==> src/rtl/imem_loader_pkg.sv <==
// Shared types and constants for the instruction-memory program loader.
package imem_loader_pkg;

  typedef enum logic [2:0] {
    IDLE,
    LEN0,
    LEN1,
    DATA,
    WRITE,
    CSUM,
    DONE
  } loader_state_t;

  localparam int         WORD_BYTES = 4;
  localparam logic [7:0] CSUM_OK    = 8'h00;
  localparam logic [3:0] WE_ALL     = 4'b1111;

  // Return word with byte b placed in little-endian lane 'lane'.
  function automatic logic [31:0] merge_lane(input logic [31:0] word,
                                             input logic [1:0]  lane,
                                             input logic [7:0]  b);
    logic [31:0] r;
    r = word;
    r[{lane, 3'b000} +: 8] = b;
    return r;
  endfunction

endpackage

==> src/rtl/imem_loader_word_packer.sv <==
// Packs an accepted byte stream into little-endian 32-bit words.
module word_packer
  import imem_loader_pkg::*;
(
  input  logic        clk,
  input  logic        reset,
  input  logic        clear,
  input  logic        accept,
  input  logic [7:0]  byte_in,
  output logic [31:0] word,
  output logic [1:0]  lane,
  output logic        full
);

  logic [31:0] word_q, word_d;
  logic [1:0]  lane_q, lane_d;

  // Next lane contents and lane index; clear wins over a same-cycle accept.
  always_comb begin
    word_d = word_q;
    lane_d = lane_q;
    if (clear) begin
      word_d = '0;
      lane_d = '0;
    end else if (accept) begin
      word_d = merge_lane(word_q, lane_q, byte_in);
      lane_d = lane_q + 2'd1;
    end
  end

  // Lane storage and byte index registers.
  always_ff @(posedge clk or negedge reset) begin
    if (!reset) begin
      word_q <= '0;
      lane_q <= '0;
    end else begin
      word_q <= word_d;
      lane_q <= lane_d;
    end
  end

  assign word = word_q;
  assign lane = lane_q;
  // The byte being accepted right now is the last one of the word.
  assign full = accept && !clear && (lane_q == 2'(WORD_BYTES - 1));

endmodule

==> src/rtl/imem_loader.sv <==
// Program loader: receives count/data/checksum bytes and writes words to IMEM port A.
module imem_loader
  import imem_loader_pkg::*;
#(
  parameter logic [31:0] BASE_ADDR = 32'h0000_0000,
  parameter int          MAX_WORDS = 1024
) (
  input  logic        clk,
  input  logic        reset,
  input  logic        load_req,
  input  logic        byte_valid,
  input  logic [7:0]  byte_data,
  output logic        byte_ready,
  output logic [31:0] addr_a,
  output logic [3:0]  addr_a_start,
  output logic [31:0] addr_a_write,
  output logic        load_busy,
  output logic        load_done,
  output logic        load_err
);

  loader_state_t state_q, state_d;
  logic [7:0]    cnt_lo_q, cnt_lo_d;
  logic [15:0]   rem_q, rem_d;
  logic [31:0]   addr_q, addr_d;
  logic [7:0]    csum_q, csum_d;
  logic          err_q, err_d;

  logic          byte_ready_q, byte_ready_d;
  logic          busy_q, busy_d;
  logic          done_q, done_d;
  logic [3:0]    start_q, start_d;
  logic [31:0]   addr_a_q, addr_a_d;
  logic [31:0]   wdata_q, wdata_d;

  logic          fire;
  logic [15:0]   count;
  logic [7:0]    csum_next;
  logic          pk_clear;
  logic          pk_accept;
  logic [31:0]   pk_word;
  logic [1:0]    pk_lane;
  logic          pk_full;

  assign fire      = byte_valid && byte_ready_q;
  assign count     = {byte_data, cnt_lo_q};
  assign csum_next = csum_q + byte_data;
  assign pk_clear  = (state_q == IDLE) && load_req;
  assign pk_accept = fire && (state_q == DATA);

  word_packer u_packer (
    .clk     (clk),
    .reset   (reset),
    .clear   (pk_clear),
    .accept  (pk_accept),
    .byte_in (byte_data),
    .word    (pk_word),
    .lane    (pk_lane),
    .full    (pk_full)
  );

  // Next state, counters, checksum and the write address/data captured on entry to WRITE.
  always_comb begin
    state_d  = state_q;
    cnt_lo_d = cnt_lo_q;
    rem_d    = rem_q;
    addr_d   = addr_q;
    csum_d   = csum_q;
    err_d    = err_q;
    addr_a_d = addr_a_q;
    wdata_d  = wdata_q;
    if (fire) csum_d = csum_next;
    unique case (state_q)
      IDLE: begin
        if (load_req) begin
          csum_d  = '0;
          err_d   = 1'b0;
          state_d = LEN0;
        end
      end
      LEN0: begin
        if (fire) begin
          cnt_lo_d = byte_data;
          state_d  = LEN1;
        end
      end
      LEN1: begin
        if (fire) begin
          if (count == 16'd0) begin
            state_d = CSUM;
          end else if ({16'd0, count} > MAX_WORDS[31:0]) begin
            err_d   = 1'b1;
            state_d = DONE;
          end else begin
            rem_d   = count;
            addr_d  = BASE_ADDR;
            state_d = DATA;
          end
        end
      end
      DATA: begin
        if (fire && pk_full) begin
          addr_a_d = addr_q;
          wdata_d  = merge_lane(pk_word, pk_lane, byte_data);
          state_d  = WRITE;
        end
      end
      WRITE: begin
        addr_d  = addr_q + 32'(WORD_BYTES);
        rem_d   = rem_q - 16'd1;
        state_d = (rem_q == 16'd1) ? CSUM : DATA;
      end
      CSUM: begin
        if (fire) begin
          if (csum_next != CSUM_OK) err_d = 1'b1;
          state_d = DONE;
        end
      end
      DONE: begin
        state_d = IDLE;
      end
      default: begin
        state_d = IDLE;
      end
    endcase
  end

  // Registered outputs decoded from the upcoming state so they align with it.
  always_comb begin
    byte_ready_d = (state_d == LEN0) || (state_d == LEN1) ||
                   (state_d == DATA) || (state_d == CSUM);
    busy_d       = (state_d != IDLE);
    done_d       = (state_d == DONE);
    start_d      = (state_d == WRITE) ? WE_ALL : 4'b0000;
  end

  // State, counter and output registers; reset aborts any load in flight.
  always_ff @(posedge clk or negedge reset) begin
    if (!reset) begin
      state_q      <= IDLE;
      cnt_lo_q     <= '0;
      rem_q        <= '0;
      addr_q       <= '0;
      csum_q       <= '0;
      err_q        <= 1'b0;
      byte_ready_q <= 1'b0;
      busy_q       <= 1'b0;
      done_q       <= 1'b0;
      start_q      <= '0;
      addr_a_q     <= '0;
      wdata_q      <= '0;
    end else begin
      state_q      <= state_d;
      cnt_lo_q     <= cnt_lo_d;
      rem_q        <= rem_d;
      addr_q       <= addr_d;
      csum_q       <= csum_d;
      err_q        <= err_d;
      byte_ready_q <= byte_ready_d;
      busy_q       <= busy_d;
      done_q       <= done_d;
      start_q      <= start_d;
      addr_a_q     <= addr_a_d;
      wdata_q      <= wdata_d;
    end
  end

  assign byte_ready   = byte_ready_q;
  assign addr_a       = addr_a_q;
  assign addr_a_start = start_q;
  assign addr_a_write = wdata_q;
  assign load_busy    = busy_q;
  assign load_done    = done_q;
  assign load_err     = err_q;

endmodule

==> config.mk <==
export PLATFORM = ihp-sg13g2
export DESIGN_NAME = imem_loader
export DESIGN_NICKNAME = d
export VERILOG_FILES = /design/src/rtl/imem_loader_pkg.sv /design/src/rtl/imem_loader_word_packer.sv /design/src/rtl/imem_loader.sv
export SDC_FILE = /design/constraint.sdc
export NUM_CORES = 1
export LEC_CHECK = 0
export BUFFER_PORTS_ARGS = -buffer_cell sg13g2_buf_1
export CAP_MARGIN = 20
export CORE_ASPECT_RATIO = 0.9
export CORE_UTILIZATION = 37
export DETAILED_ROUTE_END_ITERATION = 8
export HOLD_SLACK_MARGIN = 0.12
export PLACE_DENSITY_LB_ADDON = 0.05
export RECOVER_POWER = 25
export SYNTH_ARGS = -nofsm -noshare
export SYNTH_HDL_FRONTEND = slang
export SYNTH_SLANG_ARGS = --single-unit
==> constraint.sdc <==
create_clock -name clk -period 4.1 [get_ports clk]
set_input_delay 0.82 -clock clk [delete_from_list [all_inputs] [get_ports clk]]
set_output_delay 0.82 -clock clk [all_outputs]
set_load 0.01 [all_outputs]
==> ihp-sg13g2_excerpts/config.mk <==
# Some lines of ihp-sg13g2/config.mk
# The design's config.mk overrides what is set with ?=.
export DONT_USE_CELLS += \
sg13g2_lgcp_1 \
sg13g2_sighold \
sg13g2_slgcp_1 \
sg13g2_dfrbp_2
export IO_PLACER_V ?= Metal2
export IO_PLACER_H ?= Metal3
export CORE_MARGIN ?= 17.5
export PLACE_DENSITY ?= 0.65
export MIN_ROUTING_LAYER    ?= Metal2
export MAX_ROUTING_LAYER    ?= Metal5
==> ihp-sg13g2_excerpts/tech.lef <==
# Some lines of ihp-sg13g2/lef/sg13g2_tech.lef
LAYER Metal2
  TYPE ROUTING ;
  DIRECTION VERTICAL ;
  PITCH 0.48 ;
  WIDTH 0.20 ;
END Metal2
LAYER Metal3
  TYPE ROUTING ;
  DIRECTION HORIZONTAL ;
  PITCH 0.42 ;
  WIDTH 0.20 ;
END Metal3
LAYER Metal4
  TYPE ROUTING ;
  DIRECTION VERTICAL ;
  PITCH 0.48 ;
  WIDTH 0.20 ;
END Metal4
LAYER Metal5
  TYPE ROUTING ;
  DIRECTION HORIZONTAL ;
  PITCH 0.42 ;
  WIDTH 0.20 ;
END Metal5
# Some lines of ihp-sg13g2/lef/sg13g2_stdcell.lef
SITE CoreSite
  CLASS CORE ;
  SIZE 0.48 BY 3.78 ;
END CoreSite
==> ihp-sg13g2_excerpts/setRC.tcl <==
# Some lines of ihp-sg13g2/setRC.tcl
# Resistance in kohm and capacitance in pF, per um of wire. Final timing uses extracted values instead.
set_layer_rc -layer Metal2 -resistance 2.53519E-03 -capacitance 1.69121E-04
set_layer_rc -layer Metal3 -resistance 1.54329E-03 -capacitance 1.82832E-04
set_layer_rc -layer Metal4 -resistance 6.31424E-04 -capacitance 1.66454E-04
set_layer_rc -layer Metal5 -resistance 6.84051E-04 -capacitance 8.57431E-05
set_wire_rc -signal -resistance 2.07259E-03 -capacitance 1.73072E-04
set_wire_rc -clock -resistance 2.48603E-03 -capacitance 1.44812E-04
==> ihp-sg13g2_excerpts/cells.lib <==
/* An excerpt, not the whole library; the values are those that the flow read. It holds, for a
   selection of cell families, the type with the most instances after synthesis of run 1. It also
   covers part of the worst setup path after layout of run 1. Delay tables are given for some arcs
   of that path, cut to the rows and columns near its slews and loads. Where several tables fit an
   arc's edges, the slowest sets its delay; tables that set no delay on this path are left out.
   Other cells, attributes and tables are omitted. */
/* ihp-sg13g2/lib/sg13g2_stdcell_typ_1p20V_25C.lib */
library (sg13g2_stdcell_typ_1p20V_25C) {
  delay_model : table_lookup;
  capacitive_load_unit (1,pf);
  leakage_power_unit : "1pW";
  time_unit : "1ns";
  voltage_unit : "1V";
  input_threshold_pct_fall : 50;
  input_threshold_pct_rise : 50;
  nom_temperature : 25;
  nom_voltage : 1.2;
  output_threshold_pct_fall : 50;
  output_threshold_pct_rise : 50;
  slew_lower_threshold_pct_fall : 20;
  slew_lower_threshold_pct_rise : 20;
  slew_upper_threshold_pct_fall : 80;
  slew_upper_threshold_pct_rise : 80;
  operating_conditions (sg13g2_stdcell_typ_1p20V_25C) {
    process : 1;
    temperature : 25;
    voltage : 1.2;
  }
  lu_table_template (TIMING_DELAY_7x7ds1) {
    variable_1 : input_net_transition;
    variable_2 : total_output_net_capacitance;
  }
  cell (sg13g2_and4_1) {
    area : 14.5152;
    pin (X) {
      direction : "output";
      function : "(A*B*C*D)";
      max_capacitance : 0.3;
      timing () {
        related_pin : "D";
        timing_sense : positive_unate;
        timing_type : combinational;
        cell_rise (TIMING_DELAY_7x7ds1) {
          index_1 ("0.0966, 0.174, 0.3294, 0.6408");
          index_2 ("0.0234, 0.039");
          values ( \
            "0.250848, 0.296248", \
            "0.272422, 0.317811", \
            "0.306693, 0.352879", \
            "0.358678, 0.406037" \
          );
        }
      }
    }
    pin (A) {
      direction : "input";
      capacitance : 0.00236977;
    }
    pin (B) {
      direction : "input";
      capacitance : 0.00249579;
    }
    pin (C) {
      direction : "input";
      capacitance : 0.00249119;
    }
    pin (D) {
      direction : "input";
      capacitance : 0.00249915;
    }
  }
  cell (sg13g2_buf_1) {
    area : 7.2576;
    pin (X) {
      direction : "output";
      function : "A";
      max_capacitance : 0.3;
      timing () {
        related_pin : "A";
        timing_sense : positive_unate;
        timing_type : combinational;
        cell_rise (TIMING_DELAY_7x7ds1) {
          index_1 ("0.0186, 0.0966, 0.174, 0.3294");
          index_2 ("0.001, 0.0234, 0.039, 0.0648");
          values ( \
            "0.0497009, 0.115315, 0.158891, 0.230819", \
            "0.0829743, 0.149228, 0.192875, 0.26469", \
            "0.103788, 0.170779, 0.214343, 0.286279", \
            "0.132908, 0.202704, 0.246186, 0.317797" \
          );
        }
      }
    }
    pin (A) {
      direction : "input";
      capacitance : 0.00226339;
    }
  }
  cell (sg13g2_dfrbpq_1) {
    area : 48.9888;
    cell_leakage_power : 510.516;
    pin (Q) {
      direction : "output";
      function : "IQ";
      max_capacitance : 0.3;
    }
    pin (CLK) {
      direction : "input";
      capacitance : 0.00276968;
    }
    pin (D) {
      direction : "input";
      capacitance : 0.00141962;
    }
    pin (RESET_B) {
      direction : "input";
      capacitance : 0.00508666;
    }
    ff (IQ,IQN) {
      clear : "RESET_B'";
      clocked_on : "CLK";
      next_state : "D";
    }
  }
  cell (sg13g2_mux2_1) {
    area : 18.144;
    pin (X) {
      direction : "output";
      function : "(!S*A0)+(S*A1)";
      max_capacitance : 0.3;
      timing () {
        related_pin : "S";
        timing_sense : negative_unate;
        timing_type : combinational;
        when : "(A0 * !A1)";
        cell_fall (TIMING_DELAY_7x7ds1) {
          index_1 ("0.174, 0.3294");
          index_2 ("0.001, 0.0234, 0.039");
          values ( \
            "0.193266, 0.259153, 0.295551", \
            "0.223782, 0.289763, 0.326061" \
          );
        }
      }
    }
    pin (A0) {
      direction : "input";
      capacitance : 0.00278055;
    }
    pin (A1) {
      direction : "input";
      capacitance : 0.00288461;
    }
    pin (S) {
      direction : "input";
      capacitance : 0.00505031;
    }
  }
  cell (sg13g2_nand2_1) {
    area : 7.2576;
    cell_leakage_power : 81.2456;
    pin (Y) {
      direction : "output";
      function : "!(A*B)";
      max_capacitance : 0.3;
      timing () {
        related_pin : "A";
        timing_sense : negative_unate;
        timing_type : combinational;
        cell_fall (TIMING_DELAY_7x7ds1) {
          index_1 ("0.0186, 0.0966");
          index_2 ("0.001, 0.0234");
          values ( \
            "0.0301493, 0.124142", \
            "0.0529312, 0.165599" \
          );
        }
      }
    }
    pin (A) {
      direction : "input";
      capacitance : 0.00288593;
    }
    pin (B) {
      direction : "input";
      capacitance : 0.00297812;
    }
  }
  cell (sg13g2_nor3_1) {
    area : 9.072;
    pin (Y) {
      direction : "output";
      function : "!(A+B+C)";
      max_capacitance : 0.3;
      timing () {
        related_pin : "C";
        timing_sense : negative_unate;
        timing_type : combinational;
        cell_rise (TIMING_DELAY_7x7ds1) {
          index_1 ("0.0966, 0.174");
          index_2 ("0.001, 0.0234");
          values ( \
            "0.079928, 0.28532", \
            "0.0963977, 0.315647" \
          );
        }
      }
    }
    pin (A) {
      direction : "input";
      capacitance : 0.00301098;
    }
    pin (B) {
      direction : "input";
      capacitance : 0.00302226;
    }
    pin (C) {
      direction : "input";
      capacitance : 0.00289876;
    }
  }
  cell (sg13g2_o21ai_1) {
    area : 9.072;
    cell_leakage_power : 126.64;
    pin (Y) {
      direction : "output";
      function : "!((A1+A2)*B1)";
      max_capacitance : 0.3;
    }
    pin (A1) {
      direction : "input";
      capacitance : 0.00337155;
    }
    pin (A2) {
      direction : "input";
      capacitance : 0.0033406;
    }
    pin (B1) {
      direction : "input";
      capacitance : 0.00320963;
    }
  }
}
# Cells and area after synthesis of run 1, for the excerpt's cell types
[synth_cell_usage]
columns = ["lib_cell", "n", "total_area_um2"]
rows = [
  ["dfrbpq_1", 158, 7740.2],
  ["o21ai_1", 110, 997.9],
  ["nand2_1", 93, 675.0],
  ["mux2_1", 68, 1233.8],
  ["buf_1", 36, 261.3],
  ["and4_1", 6, 87.1],
  ["nor3_1", 2, 18.1],
  ["types not in the excerpt (30)", 301, 3147.6],
  ["all cells", 774, 14161.0],
]

# Worst setup path after layout of run 1, arc by arc
# Loads are pin plus wire capacitance. Wire resistance can move a delay away from a plain table lookup.
[layout_launch]
kind = "input port to flip-flop"
port_arrival_ns = 0.8200
[layout_path_arcs]
columns = ["lib_cell", "pins", "edges", "wire_delay_in_ns", "in_slew_ns", "fanout", "output_load_pF", "arc_delay_ns", "out_arrival_ns"]
rows = [
  ["buf_1", "A->X", "rise->rise", 0.0000, 0.0001, 2, 0.0076, 0.0610, 0.8810],
  ["nand2_1", "A->Y", "rise->fall", 0.0001, 0.0390, 4, 0.0222, 0.1293, 1.0104],
  ["nor3_1", "C->Y", "fall->rise", 0.0005, 0.1365, 4, 0.0190, 0.2589, 1.2697],
  ["and4_1", "D->X", "rise->rise", 0.0003, 0.2722, 6, 0.0311, 0.3163, 1.5864],
  ["buf_1", "A->X", "rise->rise", 0.0002, 0.1445, 7, 0.0503, 0.2368, 1.8233],
  ["buf_1", "A->X", "rise->rise", 0.0001, 0.2099, 7, 0.0452, 0.2382, 2.0617],
  ["buf_1", "A->X", "rise->rise", 0.0010, 0.1894, 8, 0.0550, 0.2613, 2.3239],
  ["mux2_1", "S->X", "rise->fall", 0.0016, 0.2287, 1, 0.0030, 0.2100, 2.5355],
]
[layout_path_end]
arrival_time_ns = 2.5355
t_required_ns = 4.3445
slack_ns = 1.8090

==> results.cfg, run 1 <==
[cells_and_area]
fin_area_um2 = 16020
drive_above_1_share = 0.06893
final_cell_mix = buf_1, dfrbpq_1, o21ai_1, nand2_1, mux2_1
final_util = 0.4289
nets = 926
syn_to_final_growth_pct = 13.15
layout_commonest_cell = buf_1
antenna_cells = 0

[global_route]
overflow = 0
grt_pass1_vias = 6127
grt-busiest-layer = Metal2
grt.total_usage = 0.06795
antenna_found_initial = 0
grtUsagemetal2 = 0.1573
grt_use_metal4 = 0
grt_pass1_wl_mm = 42.00
grt_max_degree = 17
use_metal3 = 0.1181

[timing]
final.setup_skew_ps = 7.260
slew_headroom = 0.8295
worst_slew_pin_slew_ps = 427.4
final_hold_viol_count = 0
grt_setup_unrepaired = no
setup-tns-final_ps = 0
drv_fanout = 1
finalCriticalPeriod_ps = 2291
max_freq_mhz = 436.5
setup_viol = 0
period_share = 0.5588
maxSlewViolCount = 0

[worst_setup_path]
worstRegToRegCells = 10
crit_top_cell = buf_1
slowest_stage = and4_1
critPathCaptureType = flip-flop
startpoint_type = input port
path_max_fanout = 8
critPathKind = input port to flip-flop
required_ps = 4340
cp_data_arrival_time_ps = 2540
path_cells = buf_1 > nand2_1 > nor3_1 > and4_1 > buf_1 > buf_1 > buf_1 > mux2_1
cpPeakStageDelay_ps = 320

[clocking]
cts_tree = built
htree_levels = 5
clk_latency_ps = 370
clock_sinks = 158
numCtsBuffers = 49
path_clk_slew_ps = 20
cts_repair_resize_count = 0
postCtsSetupRepairBufs = 0
ctsHoldBuffers = 0
ctsLongestPathBuffers = 3
clockRootBuffer = buf_8

[place]
dpl-instance-area_um2 = 14520
io_buffers = 81
routabilityCongestion = 0.4653
dp_hpwl_mm = 19.95

[routing]
dr.first_iter.drc_count = 207
avgRoutedWirePerCell_um = 29.18
post_drt_via_cell_ratio = 6.350
drt-pass1-iter-count = 4
vias = 5804
drc = 0
ant_nets = 0
wl_mm = 26.67

[floorplanning]
start_util = 0.3790
die_h_um = 220.6
num_rows = 48
num_tap_cells = 0
core_um2 = 37360
ios = 84
die_area_um2 = 53210
dieWidth_um = 241.2

[outcome]
violations = fanout limit
status = finished, violations left

[min_path]
hold_depth = 2
hold_path.class = flip-flop to flip-flop

[synthesis]
syn_area_um2 = 14160
yosysUniqueCellTypes = 37
synthCells = 774
ys_ff_latch = 158
yosys_warnings = 1
postSynthAreaPerCell_um2 = 18.30
synth-main-ff-cell = dfrbpq_1
ys_seq_area_frac = 0.5466

[power_and_ir_drop]
pwr_density_cell_nw_per_um2 = 338.9
vdd_ir_drop_max_mv = 4.047
leakage_nw = 1418

[job]
cap_violations = 0
## through the flow
| stage | hold WS (ps) | setup WS, ps | std cells | power, mW |
|---|---|---|---|---|
| detailed placement | 285.7 | 1508 | 863 | 3.770 |
| finish | 292.7 | 1809 | 914 | 5.430 |
| floorplan | 270.7 | 2132 | 775 | 3.565 |
| global placement | 288.8 | 1562 | 863 | 3.751 |
| global route | 312.3 | 1678 | 914 | 5.680 |
| CTS | 292.7 | 1906 | 914 | 5.463 |
## cell usage after synthesis (8+ instances only)
master,count,area [um^2]
dfrbpq_1,158,7740
xnor2_1,14,203.2
nand2_1,93,675.0
and2_1,19,172.4
nand3b_1,9,114.3
nor4_1,10,108.9
buf_8,8,188.7
mux2_1,68,1234
nand3_1,23,208.7
buf_1,36,261.3
o21ai_1,110,997.9
buf_2,19,172.4
a22oi_1,10,108.5
a21oi_1,41,372.0
nor2_1,50,362.9
inv_1,23,125.2
## power by group
part           internal [mW]  total [mW]  switching [mW]
logic                  0.323       0.770           0.447
clock network           1.16        1.68           0.519
registers               2.71        2.98           0.268
total                   4.19        5.43            1.23
## kinds of logic after synthesis
logic type | after synthesis | synth area share
buffers and inverters | 95 | 0.06637
and+or+nand+nor | 258 | 0.1616
DFF | 158 | 0.5466
muxes | 69 | 0.08854
other | 1 | 0.0005125
AOI/OAI and AO/OA | 176 | 0.1190
xor gates and xnor gates | 17 | 0.01743
## registers in the layout, indices dropped and copies added, names as in the netlist, 3 cells and up
signal	cells
addr_a_write	32
addr_a	30
addr_q	30
u_packer.word	24
rem_q	16
cnt_lo_q	8
csum_q	8
state_q	3
## worst paths after layout
check / slack [ps] / endpoint / from
hold reg to reg: 290 / u_packer.word[15] / u_packer.word[15]
setup reg to reg: 2050 / addr_q[21] / cnt_lo_q[6]
min in group asynchronous: 790 / addr_q[18] / reset
hold / removal: 290 / u_packer.word[15] / u_packer.word[15]
max in group asynchronous: 2270 / addr_a_write[12] / reset
setup / recovery: 1810 / addr_a_write[13] / byte_valid
## per-layer routing
layer,part of all wire,routed length (um),vias to the layer above
Metal5,0,0,-
Metal4,0.0065,174,0
Metal3,0.48,12910,65
Metal2,0.51,13580,2668
Metal1,-,-,3071
## area by class of cell
class | instances | area [um^2]
clock buffers | 49 | 1504
clock inverters | 2 | 10.89
fillers | 2276 | 21340
inverters | 23 | 125.2
multi-input cells | 520 | 5467
flip-flops and latches | 158 | 7740
tie cells | 2 | 14.52
repair buffers | 160 | 1161
## worst max-delay path, delay by kind of cell
family,cells,cell delay (ps)
simple gates,3,710
buf+inv,4,800
mux,1,210
Note: power is estimated with default switching activity, not from simulation.
==> run 2, diff against run 1 <==
ABC_AREA = 1   (was default)
clock period = 2.2 ns   (was 4.1 ns; I/O delays follow)
==> run 2 against run 1 <==
The flow still finishes with violations (fanout limit). Worst hold slack worse by 1.7 ps. Final cell count up 12%. Synthesized cell count up 8.5%. Clock power up 86%. Die area down 3.0%. Sequential share of layout area up 0.19 points. Combinational power up 75%.
==> results.cfg, run 2 <==
[clocking]
htree_levels = 5
clk_latency_ps = 370
ctsLongestPathBuffers = 3
cts_repair_resize_count = 0
clockRootBuffer = buf_8
postCtsSetupRepairBufs = 0
ctsHoldBuffers = 0
cts_tree = built
numCtsBuffers = 49
clock_sinks = 161
path_clk_slew_ps = 30

[worst_setup_path]
path_max_fanout = 4
cp_data_arrival_time_ps = 2150
slowest_stage = dfrbpq_1
required_ps = 2450
critPathCaptureType = flip-flop
critPathKind = flip-flop to flip-flop
cp_num_buf_inv = 0
cpPeakStageDelay_ps = 210
crit_top_cell = nand3_1
cp_top_family = simple AND/OR/NAND/NOR gates
path_cells = nand2_1 > nor2_1 > nand2_2 > nor2_2 > nand3_1 > nor3_2 > nand3_1 > nor3_2 > nand3_1 > nor3_2 > nand3_1 > nand2_1 > nor2b_2
startpoint_type = flip-flop

[floorplanning]
core_um2 = 35900
num_rows = 47
dieWidth_um = 237.5
num_tap_cells = 0
start_util = 0.3804
ios = 84
die_h_um = 217.3
die_area_um2 = 51600

[global_route]
grt_pass1_wl_mm = 41.85
grt.total_usage = 0.06846
antenna_found_initial = 0
grt_pass1_vias = 6388
overflow = 0
grt_max_degree = 17

[routing]
drt-pass1-iter-count = 4
metal4_length_um = 436
avgRoutedWirePerCell_um = 25.96
post_drt_via_cell_ratio = 5.943
dr.first_iter.drc_count = 293
dr_wl_metal3_mm = 12.26
vias = 6092
ant_nets = 0
topRoutingLayerUsed = Metal4
wl_mm = 26.61
drc = 0
wl_metal2_mm = 13.91

[timing]
slew_headroom = 0.8669
setup_viol = 0
max_freq_mhz = 526.2
finalCriticalPeriod_ps = 1900
drv_fanout = 1
grt_setup_unrepaired = no
setup_ws_ps = 299.6
maxSlewViolCount = 0
period_share = 0.8638
setup-tns-final_ps = 0
final.setup_skew_ps = 4.493
final_hold_viol_count = 0
worst_slew_pin_slew_ps = 333.7

[outcome]
status = finished, violations left
violations = fanout limit

[cells_and_area]
drive_above_1_share = 0.07220
layout_commonest_cell = buf_1
antenna_cells = 0
largest_register_ffs = 32
final_cell_mix = buf_1, dfrbpq_1, nand2_1, inv_1, o21ai_1
nets = 1038
syn_to_final_growth_pct = 19.08

[synthesis]
synthCells = 840
postSynthAreaPerCell_um2 = 16.26
yosys_warnings = 1
netlist_top_cells_area = dfrbpq_1, nand2_1, o21ai_1
yosys.area.top_type = dfrbpq_1
syn_area_um2 = 13660
synth_top_area_frac = 0.5775
synth-main-ff-cell = dfrbpq_1
synth.most_common_cell = dfrbpq_1
synthTopCellsByCount = dfrbpq_1, nand2_1, inv_1, o21ai_1, nor2_1
yosysUniqueCellTypes = 28
ys_seq_area_frac = 0.5775
ys_ff_latch = 161

[power_and_ir_drop]
pwr_density_cell_nw_per_um2 = 581.2
leakage_nw = 1313
vdd_ir_drop_max_mv = 11.74

[place]
dp_hpwl_mm = 20.22
routabilityCongestion = 0.4826
io_buffers = 81
place_ws_ps = 18.17

[job]
cap_violations = 0

[min_path]
hold_path.class = flip-flop to flip-flop
[run 2: cell types whose count changed after synthesis, moves of 8 or more]
cell / change
and2_1: -17
xnor2_1: -9
buf_2: -18
nand2_1: +45
nor3_1: +25
buf_8: -8
inv_1: +87
mux2_1: -35
nand3b_1: -8
nor2_1: +39
[run 2: worst reg2reg max path: cells and delay by family (launching register included)]
kind,cells,stage delay [ps]
and+or+nand+nor,13,1580
DFF,1,210
[run 2: layer usage]
metal   global-route usage  vias to the layer above
Metal5                   0                        -
Metal4                   0                        0
Metal3              0.1180                       65
Metal2              0.1589                     2805
Metal1                   -                     3222
[run 2: cell type report]
| type | count | area (um^2) |
|---|---|---|
| Multi-Input combinational cell | 526 | 4857 |
| Clock buffer | 49 | 1504 |
| Timing Repair Buffer | 176 | 1395 |
| Sequential cell | 161 | 7887 |
| Tie cell | 2 | 14.52 |
| Fill cell | 2168 | 19640 |
| Clock inverter | 1 | 5.443 |
| Inverter | 110 | 598.8 |
[run 2: path summary, 6_finish.rpt]
kind,from,to,cells past startpoint,slack (ps)
max in group asynchronous,reset,addr_a[7],3,1180
max,addr_q[8],addr_q[31],13,300
min in group asynchronous,reset,csum_q[2],2,540
min,load_err,load_err,2,290
min reg2reg,load_err,load_err,2,290
max reg2reg,addr_q[8],addr_q[31],13,300
[run 2: logic make-up (layout without fill, tap and decap cells)]
logic type / after synthesis / count (layout) / synth area share
buf+inv: 152 / 336 / 0.06630
other cells: 1 / 2 / 0.0005314
xor+xnor: 14 / 14 / 0.01488
compound gates: 164 / 164 / 0.1123
simple gates: 315 / 315 / 0.1847
flops: 161 / 161 / 0.5775
mux: 33 / 33 / 0.04384
[run 2: power by group]
group / total (mW) / internal, mW / switching (mW)
clock network: 3.12 / 2.15 / 0.963
logic: 1.35 / 0.473 / 0.873
registers: 4.99 / 4.76 / 0.226
[run 2: per-stage QoR]
step	std cells	total power [mW]	area [um^2]	utilization	hold slack, ps
3_3_place_gp	975	6.332	14750	0.4109	279.3
5_1_grt	1025	9.875	16260	0.4530	301.9
3_5_place_dp	975	6.367	14750	0.4109	289.0
4_1_cts	1025	9.507	16260	0.4530	291.3
2_1_floorplan	841	5.905	13660	-	267.5
6_report	1025	9.452	16260	0.4530	291.0
==> run 3, diff against run 2 <==
clock period = 1.6 ns   (was 2.2 ns; I/O delays follow)
==> run 3 against run 2 <==
The run ends with fanout limit, setup timing unresolved. Sequential share of layout area shrank 2.6 points. Combinational power grew 59%. Final cell count grew 9.0%. Sequential power grew 37%. Worst hold slack lost 26 ps. Core utilization grew 2.6 points. Critical endpoint unchanged.
==> results.cfg, run 3 (synthesis results as in run 2) <==
[outcome]
status = finished, violations left
violations = fanout limit, setup timing

[worst_setup_path]
critPathKind = flip-flop to flip-flop
regToRegSetupSlack_ps = -40
r2r_end = addr_q[31]
worstRegToRegCells = 13
startpoint_type = flip-flop
required_ps = 1850
path_max_fanout = 4
critPathCaptureType = flip-flop
crit_path_end = addr_q[31]
timing.rr.start = addr_q[4]
cp_data_arrival_time_ps = 1880
crit_start = addr_q[4]

[place]
io_buffers = 81
routabilityCongestion = 0.4889
place_inst = 1055
dp_hpwl_mm = 20.43
place_ws_ps = -225.7

[routing]
vias = 6290
drc = 0
dr_wl_metal3_mm = 12.34
topRoutingLayerUsed = Metal4
post_drt_via_cell_ratio = 5.631
avgRoutedWirePerCell_um = 23.85
drt-pass1-iter-count = 4
wl_metal2_mm = 13.97
wl_mm = 26.64
metal4_length_um = 327
dr.first_iter.drc_count = 273
ant_nets = 0

[clocking]
clock_sinks = 161
htree_levels = 5
numCtsBuffers = 49
ctsLongestPathBuffers = 3
path_clk_slew_ps = 30
cts_tree = built
clockRootBuffer = buf_8
clk_latency_ps = 370

[timing]
max_freq_mhz = 611.6
worst_slew_pin_slew_ps = 281.1
slew_headroom = 0.8879
grt_setup_unrepaired = yes
hold-worst-slack_ps = 264.9
period_share = 1.022
final.setup_skew_ps = 3.709
maxSlewViolCount = 0
final_hold_viol_count = 0
finalCriticalPeriod_ps = 1635
setup_viol = 4
setup_ws_ps = -35.03
drv_fanout = 1

[floorplanning]
die_h_um = 217.3
die_area_um2 = 51600
num_tap_cells = 0
dieWidth_um = 237.5
num_rows = 47
core_um2 = 35900
ios = 84
start_util = 0.3804

[job]
cap_violations = 0

[min_path]
hold_depth = 3
hold_path.class = input port to flip-flop
hold_start = byte_data[0]

[power_and_ir_drop]
p_sw_mw = 2.889
pwr_density_cell_nw_per_um2 = 771.3
vdd_ir_drop_max_mv = 12.70
p_comb_frac = 0.161
seqPwrFrac = 0.517
internal_power_mw = 10.37
swShare = 0.2179
pwr-share-clk = 0.322
leakage_nw = 1273

[cells_and_area]
final_cells = 1117
final_util = 0.4789
antenna_cells = 0
drive_above_1_share = 0.1092
layout_commonest_cell = buf_1
syn_to_final_growth_pct = 25.88
fillCellCount = 2080
nets = 1130
final_cell_mix = buf_1, dfrbpq_1, nand2_1, inv_1, o21ai_1
largest_register_ffs = 32

[global_route]
grt.total_usage = 0.06840
grt_pass1_vias = 6721
grt_max_degree = 17
grt_pass1_wl_mm = 42.13
antenna_found_initial = 0
overflow = 0
==> run 3: cell types whose count changed in the layout (fill, tap and decap cells not counted), moves of 7 or more <==
cell,before,now
buf_2,7,17
nor2_2,2,13
nand2_2,5,12
buf_1,162,238
nand2_1,138,131
nor2_1,89,78
==> run 3: timing repair <==
item,CTS,global route
setup buffers,3,9
gates cloned,0,0
hold buffers,0,0
endpoints found under the setup margin,6,41
pin swaps,0,5
gates resized for setup,2,38
==> run 3: critical path: stages, from the launching register on <==
cell,delay [ps]
dfrbpq_2,190
nand2_2,60
nor2_2,90
nand2_2,80
nor2_2,60
nand3_1,130
nor3_2,120
nand3_1,140
nor3_2,100
nand3_1,150
nor3_2,160
nand3_1,100
nand2_1,50
nor2b_2,90
==> run 3: per-layer routing <==
layer | global-route usage | vias to the layer above
Metal1 | - | 3414
Metal4 | 0 | 0
Metal2 | 0.1562 | 2802
Metal5 | 0 | -
Metal3 | 0.1200 | 74
==> run 3: area by class of cell <==
type,count,area [um^2],share of cell area
Sequential cell,161,7894,0.4592
Clock inverter,1,5.443,0.0003166
Inverter,110,602.4,0.03504
Clock buffer,49,1504,0.08749
Multi-Input combinational cell,526,4984,0.2899
Tie cell,2,14.52,0.0008443
Timing Repair Buffer,268,2186,0.1272
==> run 3: power by group through the flow <==
stage               logic, mW  clock network (mW)  registers, mW
floorplan                1.30                   0           6.83
global placement         2.04                   0           6.88
detailed placement       2.07                   0           6.89
CTS                      2.09                4.33           6.85
global route             2.43                4.51           6.92
finish                   2.14                4.26           6.86
==> run 3: metrics by stage <==
step	total power [mW]	setup TNS, ps	cell area [um^2]
after global routing	13.85	-943.1	17190
final	13.26	-69.82	17190
after CTS	13.27	-121.9	16930
after floorplan	8.121	0	13690
after global placement	8.913	-7469	15390
after detailed placement	8.960	-10810	15390
==> run 3: how the worst min path moves through the flow <==
stage	end	slack, ps
3_5_place_dp	load_err	280
4_1_cts	addr_a_write[24]	240
5_1_grt	addr_a_write[27]	260
3_3_place_gp	u_packer.word[23]	280
6_report	addr_a_write[24]	260
2_1_floorplan	rem_q[15]	270
